--- config.mk ---
export PLATFORM = asap7
export DESIGN_NAME = register_addr_bank
export DESIGN_NICKNAME = d
export VERILOG_FILES = /design/src/rtl/cpu_bus_pkg.sv /design/src/rtl/addr_counter.sv /design/src/rtl/register_addr_bank.sv
export SDC_FILE = /design/constraint.sdc
export NUM_CORES = 1
export LEC_CHECK = 0
export BUFFER_PORTS_ARGS = -buffer_cell BUFx2_ASAP7_75t_R
export CAP_MARGIN = 40
export CELL_PAD_IN_SITES_DETAIL_PLACEMENT = 1
export CELL_PAD_IN_SITES_GLOBAL_PLACEMENT = 1
export CORE_MARGIN = 1.2
export CORE_UTILIZATION = 49
export CORNER = TC
export DETAILED_ROUTE_END_ITERATION = 8
export PLACE_DENSITY = 0.87
export SETUP_SLACK_MARGIN = 2.0
export SLEW_MARGIN = 20
export SYNTH_ARGS = -nofsm -noshare
export SYNTH_HDL_FRONTEND = slang
export SYNTH_HIERARCHICAL = 1
export SYNTH_MINIMUM_KEEP_SIZE = 0
export SYNTH_SLANG_ARGS = --single-unit
--- constraint.sdc ---
# times in ps, capacitances in fF
create_clock -name clk -period 690 [get_ports clk]
set_input_delay 34.5 -clock clk [delete_from_list [all_inputs] [get_ports clk]]
set_output_delay 34.5 -clock clk [all_outputs]
set_load 3 [all_outputs]
--- src/rtl/cpu_bus_pkg.sv ---
// Shared bus widths and active-low strobe levels for the CPU bus blocks.
// Latency: n/a (constants only).
// Backpressure: n/a.
package cpu_bus_pkg;

    localparam int WIDTH_AX   = 16;
    localparam int WIDTH_MAIN = 8;

    localparam logic ASSERTED = 1'b0;
    localparam logic IDLE     = 1'b1;

    function automatic logic strobe_on(input logic strobe);
        return strobe == ASSERTED;
    endfunction

endpackage

--- src/rtl/addr_counter.sv ---
// One address register: load > count (+/- step) > post-increment, with carry/borrow wrap detect.
// Latency: one edge for every update; wrap pulses the cycle after the wrapping edge.
// Backpressure: none, every hit is applied at the next edge.
module addr_counter #(
    parameter int               WIDTH       = 16,
    parameter int               STEP_W      = 4,
    parameter logic [WIDTH-1:0] RESET_VALUE = '0
) (
    input  logic              clk,
    input  logic              rst_n,
    input  logic              load_hit,
    input  logic [WIDTH-1:0]  load_val,
    input  logic              cnt_hit,
    input  logic              cnt_dn,
    input  logic [STEP_W-1:0] step,
    input  logic              pinc_hit,
    output logic [WIDTH-1:0]  value,
    output logic              wrap
);

    logic [WIDTH-1:0] val_q, val_d;
    logic             wrap_q, wrap_d;
    logic [WIDTH:0]   sum;

    // The extra top bit of sum is the carry out on add and the borrow on subtract.
    always_comb begin
        val_d  = val_q;
        wrap_d = 1'b0;
        sum    = '0;
        if (load_hit) begin
            val_d = load_val;
        end else if (cnt_hit) begin
            if (cnt_dn) begin
                sum = {1'b0, val_q} - (WIDTH+1)'(step);
            end else begin
                sum = {1'b0, val_q} + (WIDTH+1)'(step);
            end
            val_d  = sum[WIDTH-1:0];
            wrap_d = sum[WIDTH];
        end else if (pinc_hit) begin
            sum    = {1'b0, val_q} + (WIDTH+1)'(1);
            val_d  = sum[WIDTH-1:0];
            wrap_d = sum[WIDTH];
        end
    end

    always_ff @(posedge clk or negedge rst_n) begin
        if (!rst_n) begin
            val_q  <= RESET_VALUE;
            wrap_q <= 1'b0;
        end else begin
            val_q  <= val_d;
            wrap_q <= wrap_d;
        end
    end

    assign value = val_q;
    assign wrap  = wrap_q;

endmodule

--- src/rtl/register_addr_bank.sv ---
// Clocked bank of address registers with load, step count, post-increment and two bus drivers.
// Latency: updates take one edge; bus outputs are combinational from register state.
// Backpressure: none; out-of-range selects are ignored for writes and drive 0 on reads.
module register_addr_bank
    import cpu_bus_pkg::*;
#(
    parameter int               WIDTH       = WIDTH_AX,
    parameter int               COUNT       = 4,
    parameter int               SEL_W       = $clog2(COUNT),
    parameter int               STEP_W      = 4,
    parameter logic [WIDTH-1:0] RESET_VALUE = '0
) (
    input  logic              clk,
    input  logic              reset,
    input  logic [WIDTH-1:0]  xfer_in,
    input  logic [SEL_W-1:0]  load_sel,
    input  logic              load_xfer,
    input  logic [SEL_W-1:0]  cnt_sel,
    input  logic              inc,
    input  logic              dec,
    input  logic [STEP_W-1:0] step,
    input  logic [SEL_W-1:0]  addr_sel,
    input  logic              assert_addr,
    input  logic              postinc,
    output logic [WIDTH-1:0]  addr_out,
    output logic              addr_en,
    input  logic [SEL_W-1:0]  xfer_sel,
    input  logic              assert_xfer,
    output logic [WIDTH-1:0]  xfer_out,
    output logic              xfer_en,
    output logic              wrap,
    output logic              fault
);

    logic [WIDTH-1:0] regs [COUNT];
    logic [COUNT-1:0] wrap_vec;
    logic             inc_on, dec_on, cnt_on, pinc_on;
    logic             fault_q, fault_d;

    assign inc_on  = strobe_on(inc);
    assign dec_on  = strobe_on(dec);
    assign cnt_on  = inc_on ^ dec_on;
    assign pinc_on = strobe_on(assert_addr) && strobe_on(postinc);

    // Decode compares against in-range indices only, so out-of-range selects hit nothing.
    for (genvar i = 0; i < COUNT; i++) begin : g_reg
        addr_counter #(
            .WIDTH       (WIDTH),
            .STEP_W      (STEP_W),
            .RESET_VALUE (RESET_VALUE)
        ) u_cnt (
            .clk      (clk),
            .rst_n    (reset),
            .load_hit (strobe_on(load_xfer) && (load_sel == SEL_W'(i))),
            .load_val (xfer_in),
            .cnt_hit  (cnt_on && (cnt_sel == SEL_W'(i))),
            .cnt_dn   (dec_on),
            .step     (step),
            .pinc_hit (pinc_on && (addr_sel == SEL_W'(i))),
            .value    (regs[i]),
            .wrap     (wrap_vec[i])
        );
    end

    assign addr_en = strobe_on(assert_addr);
    assign xfer_en = strobe_on(assert_xfer);

    always_comb begin
        addr_out = '0;
        xfer_out = '0;
        for (int i = 0; i < COUNT; i++) begin
            if (addr_en && (addr_sel == SEL_W'(i))) addr_out = regs[i];
            if (xfer_en && (xfer_sel == SEL_W'(i))) xfer_out = regs[i];
        end
    end

    always_comb begin
        fault_d = fault_q | (inc_on & dec_on);
    end

    always_ff @(posedge clk or negedge reset) begin
        if (!reset) begin
            fault_q <= 1'b0;
        end else begin
            fault_q <= fault_d;
        end
    end

    assign wrap  = |wrap_vec;
    assign fault = fault_q;

endmodule

* After elaboration in Yosys (flattened, before gate mapping)
Index checks and enable logic that the tools add are counted.
** Operators by class
- Reductions and logical operators :: 30
- Multiplexer cells :: 36
- $add $sub $neg :: 12
- Bitwise gates (word level) :: 9
- Equal/unequal tests :: 12
** Operator list (count)
- 2-to-1 mux 16 bit :: 20
- adder 16 x 1 -> 17 bit, second input constant :: 4
- adder 16 x 4 -> 17 bit :: 4
- 2-to-1 mux 17 bit :: 4
- subtractor 16 x 4 -> 17 bit :: 4
- logical AND 1 bit :: 21
- == test 2 bit, second input constant :: 8
- 2-to-1 mux 1 bit :: 12
- nonzero test 3 bit :: 4
- == test 2 x 1 -> 1 bit, second input constant :: 4
- zero test 2 bit :: 4
- inverter 1 bit :: 6
- OR reduction 4 bit :: 1
- bitwise AND 1 bit :: 1
- OR 1 bit :: 1
- XOR 1 bit :: 1
** Word-level totals
- Input bits :: 36
- Output and inout bits :: 36
- Register bits :: 69

* Longest topological paths before layout
Gate-level depths: netlist (run 1).
- Depth after elaboration :: 6
- Depth in mapped cells :: 16
- Depth with buffers taken out :: 15

* Modules after synthesis
The synthesis (run 1) kept the hierarchy.
** Modules (own cells, without submodules)
- addr_counter :: area an instance 35.109 µm², cells an instance 303, times used 4
- register_addr_bank :: area an instance 19.333 µm², cells an instance 204, times used 1

* Worst setup path after synthesis (run 1)
No wires, ideal clock.
- Path kind :: input-to-reg
- Start point :: input port dec
- End point :: register g_reg[1].u_cnt.val_q[15]
- Buffers on the path :: 1
- Required time :: 667.8 ps
- Arrival time :: 495.4 ps
- Stages :: 16
- Library setup time :: 22.2 ps
- Setup slack :: 172.4 ps
- Cell sequence :: INVx1 -> BUFx2 -> INVx1 -> AND2x2 -> XNOR2x2 -> FAx1 -> INVx1 -> FAx1 -> INVx1 -> OA211x2 -> AOI21x1 -> AO21x2 -> OR5x1 -> OA21x2 -> AO21x1 -> AND4x1
** Between the ends
- Cells in the longest elaborated chain, start to end :: 5
** Ends and longest elaborated chain
- start: declaration :: RTL line register_addr_bank.sv:20 : input logic dec,
- inverter 1 bit :: RTL line cpu_bus_pkg.sv:13 : return strobe == ASSERTED;
- XOR 1 bit :: RTL line register_addr_bank.sv:42 : assign cnt_on = inc_on ^ dec_on;
- logical AND 1 bit :: RTL line register_addr_bank.sv:56 : .cnt_hit (cnt_on && (cnt_sel == SEL_W'(i))),
- 2-to-1 mux 16 bit :: RTL line addr_counter.sv:32 : end else if (cnt_hit) begin
- 2-to-1 mux 16 bit :: RTL line addr_counter.sv:30 : if (load_hit) begin
- end signal: assignment :: RTL line addr_counter.sv:52 : val_q <= val_d;
- end: declaration :: RTL line addr_counter.sv:21 : logic [WIDTH-1:0] val_q, val_d;
Parallel ways exist; a longest one is shown, timed or not.
A chain may end at the register's enable or synchronous reset.

* Final worst setup path (run 1)
- Start point :: input port dec
- End point :: register g_reg[0].u_cnt.val_q[15]
** Between the ends
- Cells in the longest elaborated chain, start to end :: 5
** Ends and longest elaborated chain
- inverter 1 bit (*) :: RTL line cpu_bus_pkg.sv:13
- named net dec_on :: RTL line register_addr_bank.sv:37 : logic inc_on, dec_on, cnt_on, pinc_on;
- XOR 1 bit (*) :: RTL line register_addr_bank.sv:42
- logical AND 1 bit (*) :: RTL line register_addr_bank.sv:56
- 2-to-1 mux 16 bit :: RTL line addr_counter.sv:32
- 2-to-1 mux 16 bit :: RTL line addr_counter.sv:30
- end signal: assignment :: RTL line addr_counter.sv:52
- end: declaration :: RTL line addr_counter.sv:21
The timed path passes the listed nets; every way through them passes the cells marked *.

==> out/qor.csv, run 1 <==
metric;value;unit
top-area cell type share of the netlist area;0.164;
core outline area;320;µm²
CTS Buf Count;9;
Slew @ Worst Pin;225;ps
area grow syn2layout;3.55;%
P_leak;126;nW
dpl hpwl;3710;µm
GP Congestion;0.635;
fin worst setup slack;154;ps
combinational cell fraction of total power;0.619;
worst vdd ir;1410;µV
placed cells;1580;
Finished Layout Cells;1602;
n_diodes;0;
Longest Clk Path Bufs;2;
status;finished, final reports clean;
Worst Setup Start Kind;input port;
async set-reset flop share out of synthesis;1.00;
DR vias/cell;9.06;
die area;418;µm²
largest net degree at the start of global routing;52;
MaxCap Viol Count;0;
pre-CTS setup slack;105;ps
Synth Register Bits;69;
unrepaired setup endpoints after global routing;no;
fmax;1.87;GHz
leading area contributor after synthesis;DFFASRHQNx1;
final hold violation count;0;
Syn Inst Count;1416;
Initial DRC Count;412;
Primary FF master, synth;DFFASRHQNx1;
Initial Util;0.499;
Power Internal;0.440;mW
total negative slack;0;ps
sequential share of power;0.285;
Hold Crit Class;in -> reg;
Synth Warn #;36;
PwrDens;5230;nW/µm²
share of cells above drive strength 1;0.341;
period utilisation layout;0.777;
Synth Area per Inst;0.113;µm²
critical path class;in -> reg;
DR pass1 iterations;4;
skew final;4.46;ps
port buffer count;71;
crit path max fanout;6;
vias in the first global route;12900;
fin nets;1511;
row count;66;
TritonCTS Sinks;69;
Req. time, crit path;737;ps
clock latency on the worst-skew pair;67;ps
switching share of power;0.492;
Worst R2R Path Depth;12;
top cells by area, synth;DFFASRHQNx1, AO21x1, OA21x2;
minimum clock period;536;ps
vias post-DR;14500;
CP Capture Type;flip-flop;
first-pass GRT wire length;7370;µm
remaining routing DRC violations;0;
# IOs;72;
routed len/inst;3.12;µm
sequential fraction of the synthesis area;0.164;
final setup fails;0;
clock network power share;0.097;
Clock Tree Root;BUFx4;
relative slew slack;0.296;
post-synthesis cell type count;45;
Switch Pwr;0.426;mW
final WL;5010;µm
Detail Route Antenna Nets;0;
GR Overflow Total;0;
DIE HEIGHT;20.5;µm
CTS tree;built;
Worst-path clk slew;24;ps
Hold Crit Depth;3;
CP arrival;583;ps
CTS H-tree depth;3;
Final Max Tran Viols;0;
Die W;20.5;µm
GR Util All Layers;0.142;
mapped cell area;160;µm²
synth_stat cells, drive strengths merged (5+ instances only):
master       n
BUF        110
NAND2       36
AO32         5
AO22        19
DFFASRHQN   69
OR5         24
XNOR2       44
AO31        36
TIEHI        5
AOI22       16
INV        160
OA21        96
OAI21       25
AOI21       20
AND2       104
OR4         50
OR3        110
OA211       24
OA31         8
AO21       166
AND4        44
AND5        20
FA           8
AO33        16
NAND3       24
AND3        53
NOR2        47
OR2         52
worst paths after layout:
path / startpoint / slack, ps / endpoint
max: dec / 154 / g_reg[0].u_cnt/value[15]$_DFFE_PN0P_
min: xfer_in[12] / 9 / g_reg[0].u_cnt/value[12]$_DFFE_PN0P_
max reg2reg: g_reg[1].u_cnt/value[1]$_DFFE_PN0P_ / 169 / g_reg[1].u_cnt/value[15]$_DFFE_PN0P_
min reg2reg: fault$_DFF_PN0_ / 73 / fault$_DFF_PN0_
max in group asynchronous: reset / 603 / g_reg[0].u_cnt/value[9]$_DFFE_PN0P_
min in group asynchronous: reset / 9 / g_reg[1].u_cnt/value[6]$_DFFE_PN0P_
cell families (layout without fill, tap and decap cells):
group,count (synthesis),after routing,synth area share
other cells,5,69,0.00137
simple gates,568,568,0.341
xor+xnor,45,45,0.0455
fa+ha+maj,8,8,0.0102
buf+inv,270,260,0.102
compound gates,451,451,0.336
flops,69,69,0.164
area by class of cell:
class / count / area (µm²)
Sequential cell: 69 / 26.2
Clock inverter: 1 / 0.0729
Fill cell: 2408 / 155
Inverter: 160 / 7.12
Tie cell: 69 / 3.02
Tap cell: 132 / 3.85
Multi-Input combinational cell: 1072 / 117
Clock buffer: 13 / 1.44
Timing Repair Buffer: 86 / 6.62
timing repair:
| item | in CTS | in global routing |
|---|---|---|
| resized for setup | 0 | 0 |
| setup buffers | 0 | 0 |
| hold buffers | 7 | 0 |
| hold endpoints to repair | 23 | 0 |
stage by stage:
stage	hold WS, ps	util	cell area (µm²)	total power, mW
global placement	49.8	0.509	163	0.764
floorplan	13.3	-	163	0.701
CTS	4.84	0.515	165	0.855
detailed placement	50.8	0.509	163	0.773
finish	9.16	0.516	165	0.866
global route	4.14	0.516	165	0.890
critical path, stage by stage:
cell and delay (ps):
BUFx2 13, BUFx2 21, INVx1 34, INVx1 38
AND2x2 29, XNOR2x2 38, FAx1 39, INVx1 35
FAx1 55, INVx1 22, OA211x2 45, AOI21x1 30
AO21x2 41, OR5x1 25, OA21x2 27, OR4x1 19
AND4x1 31
flip-flops by register name, indices dropped and copies added (netlist names):
signal / count
g.u_cnt/wrap: 4
fault: 1
g.u_cnt/value: 64
power groups by stage:
stage               Sequential (mW)  Clock (mW)  Combinational (mW)
floorplan                     0.186           0               0.515
global placement              0.246           0               0.518
detailed placement            0.247           0               0.526
CTS                           0.244      0.0834               0.528
global route                  0.249      0.0872               0.554
finish                        0.247      0.0836               0.536
routing by layer:
metal / wire (µm) / vias up / track usage
M7: 0 / - / 0
M6: 4 / 0 / 0
M5: 92 / 4 / 0.0226
M4: 761 / 92 / 0.0414
M3: 2500 / 1185 / 0.298
M2: 1650 / 8091 / 0.323
M1: - / 5136 / -
layout by cell type, fill, tap and decap left out, types with 16 or more instances in the layout:
master and count:
AND2x2 103, AND3x1 53, AND4x1 44, AND5x1 20
AO21x1 158, AO31x2 36, AO33x2 16, AOI21x1 20
AOI22x1 16, BUFx2 80, DFFASRHQNx1 69, INVx1 154
NAND2x1 36, NAND3x1 24, NOR2x1 45, OA211x2 24
OA21x2 96, OAI21x1 25, OR2x2 52, OR3x1 110
OR4x1 50, OR5x1 24, TIEHIx1 69, XNOR2x2 40
Note: power is estimated with default switching activity, not from simulation.
==> run 2, diff against run 1 <==
--- a/config.mk
+++ b/config.mk
@@ -10,10 +10,10 @@
 export CELL_PAD_IN_SITES_DETAIL_PLACEMENT = 1
 export CELL_PAD_IN_SITES_GLOBAL_PLACEMENT = 1
 export CORE_MARGIN = 1.2
-export CORE_UTILIZATION = 49
+export CORE_UTILIZATION = 44
 export CORNER = TC
 export DETAILED_ROUTE_END_ITERATION = 8
-export PLACE_DENSITY = 0.87
+export PLACE_DENSITY = 0.82
 export SETUP_SLACK_MARGIN = 2.0
 export SLEW_MARGIN = 20
 export SYNTH_ARGS = -nofsm -noshare
==> constraint.sdc (replaced) <==
# times in ps, capacitances in fF
create_clock -name clk -period 440 [get_ports clk]
set_input_delay 22 -clock clk [delete_from_list [all_inputs] [get_ports clk]]
set_output_delay 22 -clock clk [all_outputs]
set_load 3 [all_outputs]
==> run 2 against run 1 <==
Final area up 6.6%. Power is 69% higher. Final cell count grew 7.4%. Highest routed layer is now M5. Register-to-register slack lost 160 ps. Routed wire length grew 5.4%. Sequential cell count did not move. Sequential power rose by 31%. Largest cell class unchanged.
==> out/qor.csv, run 2 (synthesis results as in run 1) <==
metric;value;unit;change
Power Internal;0.768;mW;was 0.440 mW
CP Capture Type;flip-flop;;unchanged
unrepaired setup endpoints after global routing;yes;;was no
die area;460;µm²;was 418 µm²
P_leak;140;nW;was 126 nW
crit path max fanout;5;;was 6
core outline area;359;µm²;was 320 µm²
share of cells above drive strength 1;0.392;;was 0.341
number of flip-flops under the largest register name;64;;unchanged
MaxCap Viol Count;0;;unchanged
Worst Setup Start Kind;flip-flop;;was input port
clock latency on the worst-skew pair;70;ps;was 67 ps
Worst R2R Path Depth;12;;unchanged
first-pass GRT wire length;7760;µm;was 7370 µm
port buffer count;71;;unchanged
CTS H-tree depth;3;;unchanged
final WL;5280;µm;was 5010 µm
# IOs;72;;unchanged
final setup fails;0;;unchanged
largest net degree at the start of global routing;37;;was 52
sequential share of power;0.222;;was 0.285
fin worst setup slack;12.3;ps;was 154 ps
dpl hpwl;3990;µm;was 3710 µm
DR vias/cell;8.69;;was 9.06
clock network power share;0.104;;was 0.097
DIE HEIGHT;21.5;µm;was 20.5 µm
Levels on crit path;12;;was 17
vias in the first global route;13600;;was 12900
placed cells;1681;;was 1580
TritonCTS Sinks;69;;unchanged
final hold violation count;0;;unchanged
Req. time, crit path;490;ps;was 737 ps
delay-heaviest family, CP;compound AO/OA/AOI/OAI gates;;was buffers and inverters
Crit-path slowest cell;DFFASRHQNx1;;was FAx1
switching share of power;0.475;;was 0.492
combinational cell fraction of total power;0.675;;was 0.619
skew final;5.95;ps;was 4.46 ps
status;finished, final reports clean;;unchanged
DR pass1 iterations;4;;unchanged
CP bufs+invs;2;;was 6
remaining routing DRC violations;0;;unchanged
Initial Util;0.445;;was 0.499
worst vdd ir;2970;µV;was 1410 µV
Worst-path clk slew;29;ps;was 24 ps
total negative slack;0;ps;unchanged
GR Overflow Total;0;;unchanged
critical path class;reg -> reg;;was in -> reg
n_diodes;0;;unchanged
area grow syn2layout;10.3;%;was 3.55%
Finished Layout Cells;1721;;was 1602
Hold Crit Depth;4;;was 3
post-route cell area;176;µm²;was 165 µm²
worst-path cell chain;NAND2x1 -> FAx1 -> INVx1 -> FAx1 -> INVx1 -> OA211x2 -> AOI21x1 -> AO21x2 -> OR5x1 -> OA21x2 -> AO21x1 -> AND4x1;;was BUFx2 -> BUFx2 -> INVx1 -> INVx1 -> AND2x2 -> XNOR2x2 -> FAx1 -> INVx1 -> FAx1 -> INVx1 -> OA211x2 -> AOI21x1 -> AO21x2 -> OR5x1 -> OA21x2 -> OR4x1 -> AND4x1
pre-CTS setup slack;-32.8;ps;was 105 ps
fin nets;1620;;was 1511
dpl cell area;173;µm²;was 163 µm²
Die W;21.5;µm;was 20.5 µm
Switch Pwr;0.695;mW;was 0.426 mW
Detail Route Antenna Nets;0;;unchanged
CP max stage delay;68;ps;was 55 ps
Slew @ Worst Pin;199;ps;was 225 ps
routed len/inst;3.07;µm;was 3.12 µm
Final Max Tran Viols;0;;unchanged
vias post-DR;14900;;was 14500
most frequent cells in the layout;AO21x1, INVx1, OR3x1;;unchanged
Fill cells;2651;;was 2408
period utilisation layout;0.972;;
minimum clock period;428;ps;
Longest Clk Path Bufs;2;;unchanged
Hold Crit Class;in -> reg;;unchanged
CTS Buf Count;9;;unchanged
relative slew slack;0.379;;was 0.296
GP Congestion;0.613;;was 0.635
PwrDens;8300;nW/µm²;was 5230 nW/µm²
CTS tree;built;;unchanged
Clock Tree Root;BUFx4;;unchanged
leading cell type in the layout, fill and taps excluded;AO21x1;;unchanged
Initial DRC Count;403;;was 412
total power;1.46;mW;was 0.866 mW
fmax;2.34;GHz;
row count;70;;was 66
GR Util All Layers;0.135;;was 0.142
CP arrival;477;ps;was 583 ps
## run 2: cell count changes in the layout (fill, tap and decap cells not counted)
cell / change
BUFx8: +2
AND2x4: +4
BUFx2: +12
INVx5: +4
INVx1: -8
CKINVDCx16: +1
BUFx3: +93
INVx2: +3
BUFx16f: -1
AND2x2: -4
BUFx6f: +4
INVx4: +1
## run 2: power groups by stage
stage | Sequential, mW | Clock (mW) | Combinational (mW)
3_3_place_gp | 0.325 | 0 | 0.951
6_report | 0.324 | 0.152 | 0.987
3_5_place_dp | 0.326 | 0 | 0.965
2_1_floorplan | 0.291 | 0 | 0.812
4_1_cts | 0.322 | 0.151 | 0.970
5_1_grt | 0.328 | 0.158 | 1.02
## run 2: layer usage
layer	vias to the layer above	wire [µm]	global-route usage
M2	8400	1780	0.317
M6	0	0	0
M4	79	771	0.0314
M3	1116	2650	0.284
M7	-	0	0
M1	5354	-	-
M5	0	85	0.0199
## run 2: worst reg2reg max path: stages (launching register included)
cell and delay (ps):
DFFASRHQNx1 68, NAND2x1 19, FAx1 33, INVx1 27
FAx1 35, INVx1 17, OA211x2 43, AOI21x1 29
AO21x2 38, OR5x1 24, OA21x2 27, AO21x1 20
AND4x1 29
## run 2: cell type report
cell class,count,area [µm²],area share
Inverter,160,7.79,0.0442
Sequential cell,69,26.2,0.148
Timing Repair Buffer,195,16.0,0.0906
Clock buffer,14,1.72,0.00976
Clock inverter,2,0.160,0.000910
Tap cell,140,4.08,0.0232
Tie cell,69,3.02,0.0171
Multi-Input combinational cell,1072,117,0.666
## run 2: final timing paths
| kind | from | endpoint | slack [ps] |
|---|---|---|---|
| max in group asynchronous | reset | g_reg[3].u_cnt/value[14]$_DFFE_PN0P_ | 316 |
| worst max register to register | g_reg[3].u_cnt/value[0]$_DFFE_PN0P_ | g_reg[3].u_cnt/value[15]$_DFFE_PN0P_ | 12 |
| worst max-delay path | g_reg[3].u_cnt/value[0]$_DFFE_PN0P_ | g_reg[3].u_cnt/value[15]$_DFFE_PN0P_ | 12 |
| worst min register to register | fault$_DFF_PN0_ | fault$_DFF_PN0_ | 74 |
| min in group asynchronous | reset | g_reg[0].u_cnt/value[15]$_DFFE_PN0P_ | 16 |
| worst min-delay path | xfer_in[2] | g_reg[0].u_cnt/value[2]$_DFFE_PN0P_ | 5 |
## run 2: timing repair
action / 4_1_cts / 5_1_grt
gates resized for setup: 0 / 3
setup buffers: 0 / 4
endpoints found under the hold margin: 66 / 4
setup endpoints to repair: 0 / 8
hold buffers: 18 / 2
## run 2: stage by stage
step,hold slack (ps),utilization
6_report,5.33,0.491
5_1_grt,0.947,0.491
4_1_cts,0.0344,0.489
3_5_place_dp,37.9,0.480
3_3_place_gp,37.2,0.480
2_1_floorplan,0.837,-
==> run 3, diff against run 2 <==
--- a/config.mk
+++ b/config.mk
@@ -9,11 +9,11 @@
 export CAP_MARGIN = 40
 export CELL_PAD_IN_SITES_DETAIL_PLACEMENT = 1
 export CELL_PAD_IN_SITES_GLOBAL_PLACEMENT = 1
-export CORE_MARGIN = 1.2
 export CORE_UTILIZATION = 44
 export CORNER = TC
 export DETAILED_ROUTE_END_ITERATION = 8
 export PLACE_DENSITY = 0.82
+export REMOVE_ABC_BUFFERS = 1
 export SETUP_SLACK_MARGIN = 2.0
 export SLEW_MARGIN = 20
 export SYNTH_ARGS = -nofsm -noshare
==> run 3 against run 2 <==
Final area is 0.64% lower. Routed wire length decreased by 3.2%. Clock-buffer cell count is the same. Critical path type unchanged.
==> out/qor.csv, run 3 (synthesis results as in run 1) <==
metric;value;unit;change
CTS Buf Count;9;;unchanged
final WL;5110;µm;was 5280 µm
n_diodes;0;;unchanged
DR pass1 iterations;4;;unchanged
PwrDens;8270;nW/µm²;was 8300 nW/µm²
CP Capture Type;flip-flop;;unchanged
routed len/inst;2.97;µm;was 3.07 µm
clock latency on the worst-skew pair;69;ps;was 70 ps
dpl hpwl;3910;µm;was 3990 µm
die area;443;µm²;was 460 µm²
Detail Route Antenna Nets;0;;unchanged
crit path max fanout;5;;unchanged
minimum clock period;428;ps;about the same
vias in the first global route;13300;;was 13600
number of flip-flops under the largest register name;64;;unchanged
port buffer count;71;;unchanged
Finished Layout Cells;1719;;was 1721
Initial Util;0.445;;unchanged
critical path class;reg -> reg;;unchanged
Worst Setup Start Kind;flip-flop;;unchanged
CTS tree;built;;unchanged
CP arrival;479;ps;was 477 ps
remaining routing DRC violations;0;;unchanged
row count;70;;unchanged
fmax;2.33;GHz;was 2.34 GHz
relative slew slack;0.416;;was 0.379
DIE HEIGHT;21.1;µm;was 21.5 µm
# IOs;72;;unchanged
final setup fails;0;;unchanged
CTS H-tree depth;3;;unchanged
share of cells above drive strength 1;0.389;;was 0.392
Hold Crit Class;in -> async;;was in -> reg
unrepaired setup endpoints after global routing;yes;;unchanged
leading cell type in the layout, fill and taps excluded;AO21x1;;unchanged
TritonCTS Sinks;69;;unchanged
largest net degree at the start of global routing;38;;was 37
Die W;21.1;µm;was 21.5 µm
MaxCap Viol Count;0;;unchanged
fin nets;1620;;unchanged
status;finished, final reports clean;;unchanged
DR vias/cell;8.65;;was 8.69
Slew @ Worst Pin;187;ps;was 199 ps
P_leak;138;nW;was 140 nW
skew final;5.38;ps;was 5.95 ps
GP Congestion;0.621;;was 0.613
final hold violation count;0;;unchanged
Clock Tree Root;BUFx4;;unchanged
worst vdd ir;2220;µV;was 2970 µV
area grow syn2layout;9.63;%;was 10.3%
first-pass GRT wire length;7570;µm;was 7760 µm
Longest Clk Path Bufs;2;;unchanged
Req. time, crit path;491;ps;was 490 ps
dpl cell area;172;µm²;was 173 µm²
GR Overflow Total;0;;unchanged
post-route cell area;175;µm²;was 176 µm²
Worst-path clk slew;27;ps;was 29 ps
vias post-DR;14900;;about the same
GR Util All Layers;0.138;;was 0.135
period utilisation layout;0.974;;was 0.972
most frequent cells in the layout;AO21x1, INVx1, OR3x1;;unchanged
Final Max Tran Viols;0;;unchanged
placed cells;1681;;unchanged
core outline area;359;µm²;unchanged
Initial DRC Count;450;;was 403
## run 3: cell types whose count changed in the layout (fill, tap and decap cells not counted), sizes merged
cell / before / now
INV: 161 / 160
CKINVDC: 1 / 0
## run 3: final timing paths
check                                                startpoint                                    to  slack (ps)  depth (start not counted)
min in group clk                                     xfer_in[2]   g_reg[3].u_cnt/value[2]$_DFFE_PN0P_           5                          4
hold reg to reg            g_reg[3].u_cnt/value[12]$_DFFE_PN0P_  g_reg[3].u_cnt/value[12]$_DFFE_PN0P_          75                          2
hold / removal                                            reset         g_reg[0].u_cnt/wrap$_DFF_PN0_           3                          3
setup reg to reg            g_reg[0].u_cnt/value[1]$_DFFE_PN0P_  g_reg[0].u_cnt/value[15]$_DFFE_PN0P_          12                         12
max in group asynchronous                                 reset   g_reg[1].u_cnt/value[5]$_DFFE_PN0P_         336                          4
setup / recovery            g_reg[0].u_cnt/value[1]$_DFFE_PN0P_  g_reg[0].u_cnt/value[15]$_DFFE_PN0P_          12                         12
## run 3: routing by layer
metal,global-route usage,up-vias,wire length (µm)
M1,-,5355,-
M2,0.313,8243,1680
M3,0.289,1190,2570
M7,0,-,0
M4,0.0452,78,769
M5,0.0197,4,86
M6,0,0,5
## run 3: timing repair
action | in CTS | in global routing
hold endpoints to repair | 61 | 3
hold buffers | 18 | 2
gates resized for setup | 0 | 5
setup buffers | 0 | 4
setup endpoints to repair | 0 | 16
## run 3: area by class of cell
type,count,area (µm²)
Tie cell,69,3.02
Multi-Input combinational cell,1072,117
Tap cell,140,4.08
Timing Repair Buffer,195,15.8
Clock buffer,14,1.75
Sequential cell,69,26.2
Inverter,160,7.19
Fill cell,2645,184
## run 3: stage by stage
step	power (mW)	setup TNS [ps]	utilization	hold slack (ps)	setup WS, ps
floorplan	1.05	-5755	-	0.837	-158
global placement	1.27	-1110	0.477	37.3	-58.1
detailed placement	1.28	-1366	0.477	37.5	-72.4
CTS	1.43	0	0.486	0.488	5.53
global route	1.49	-1.31	0.488	0.260	-1.31
finish	1.45	0	0.488	3.30	11.6
## run 3: power breakdown
part           internal (mW)  switching (mW)
logic                  0.458           0.516
clock network         0.0730          0.0723
registers              0.236          0.0925
total                  0.767           0.681
## run 3: critical path, stage by stage, from the launching register on
cell	delay, ps
DFFASRHQNx1	67
INVx2	17
FAx1	30
INVx1	27
FAx1	35
INVx1	18
OA211x2	42
AOI21x1	30
AO31x2	35
OR5x1	24
OA21x2	27
OR4x1	20
AND4x1	33
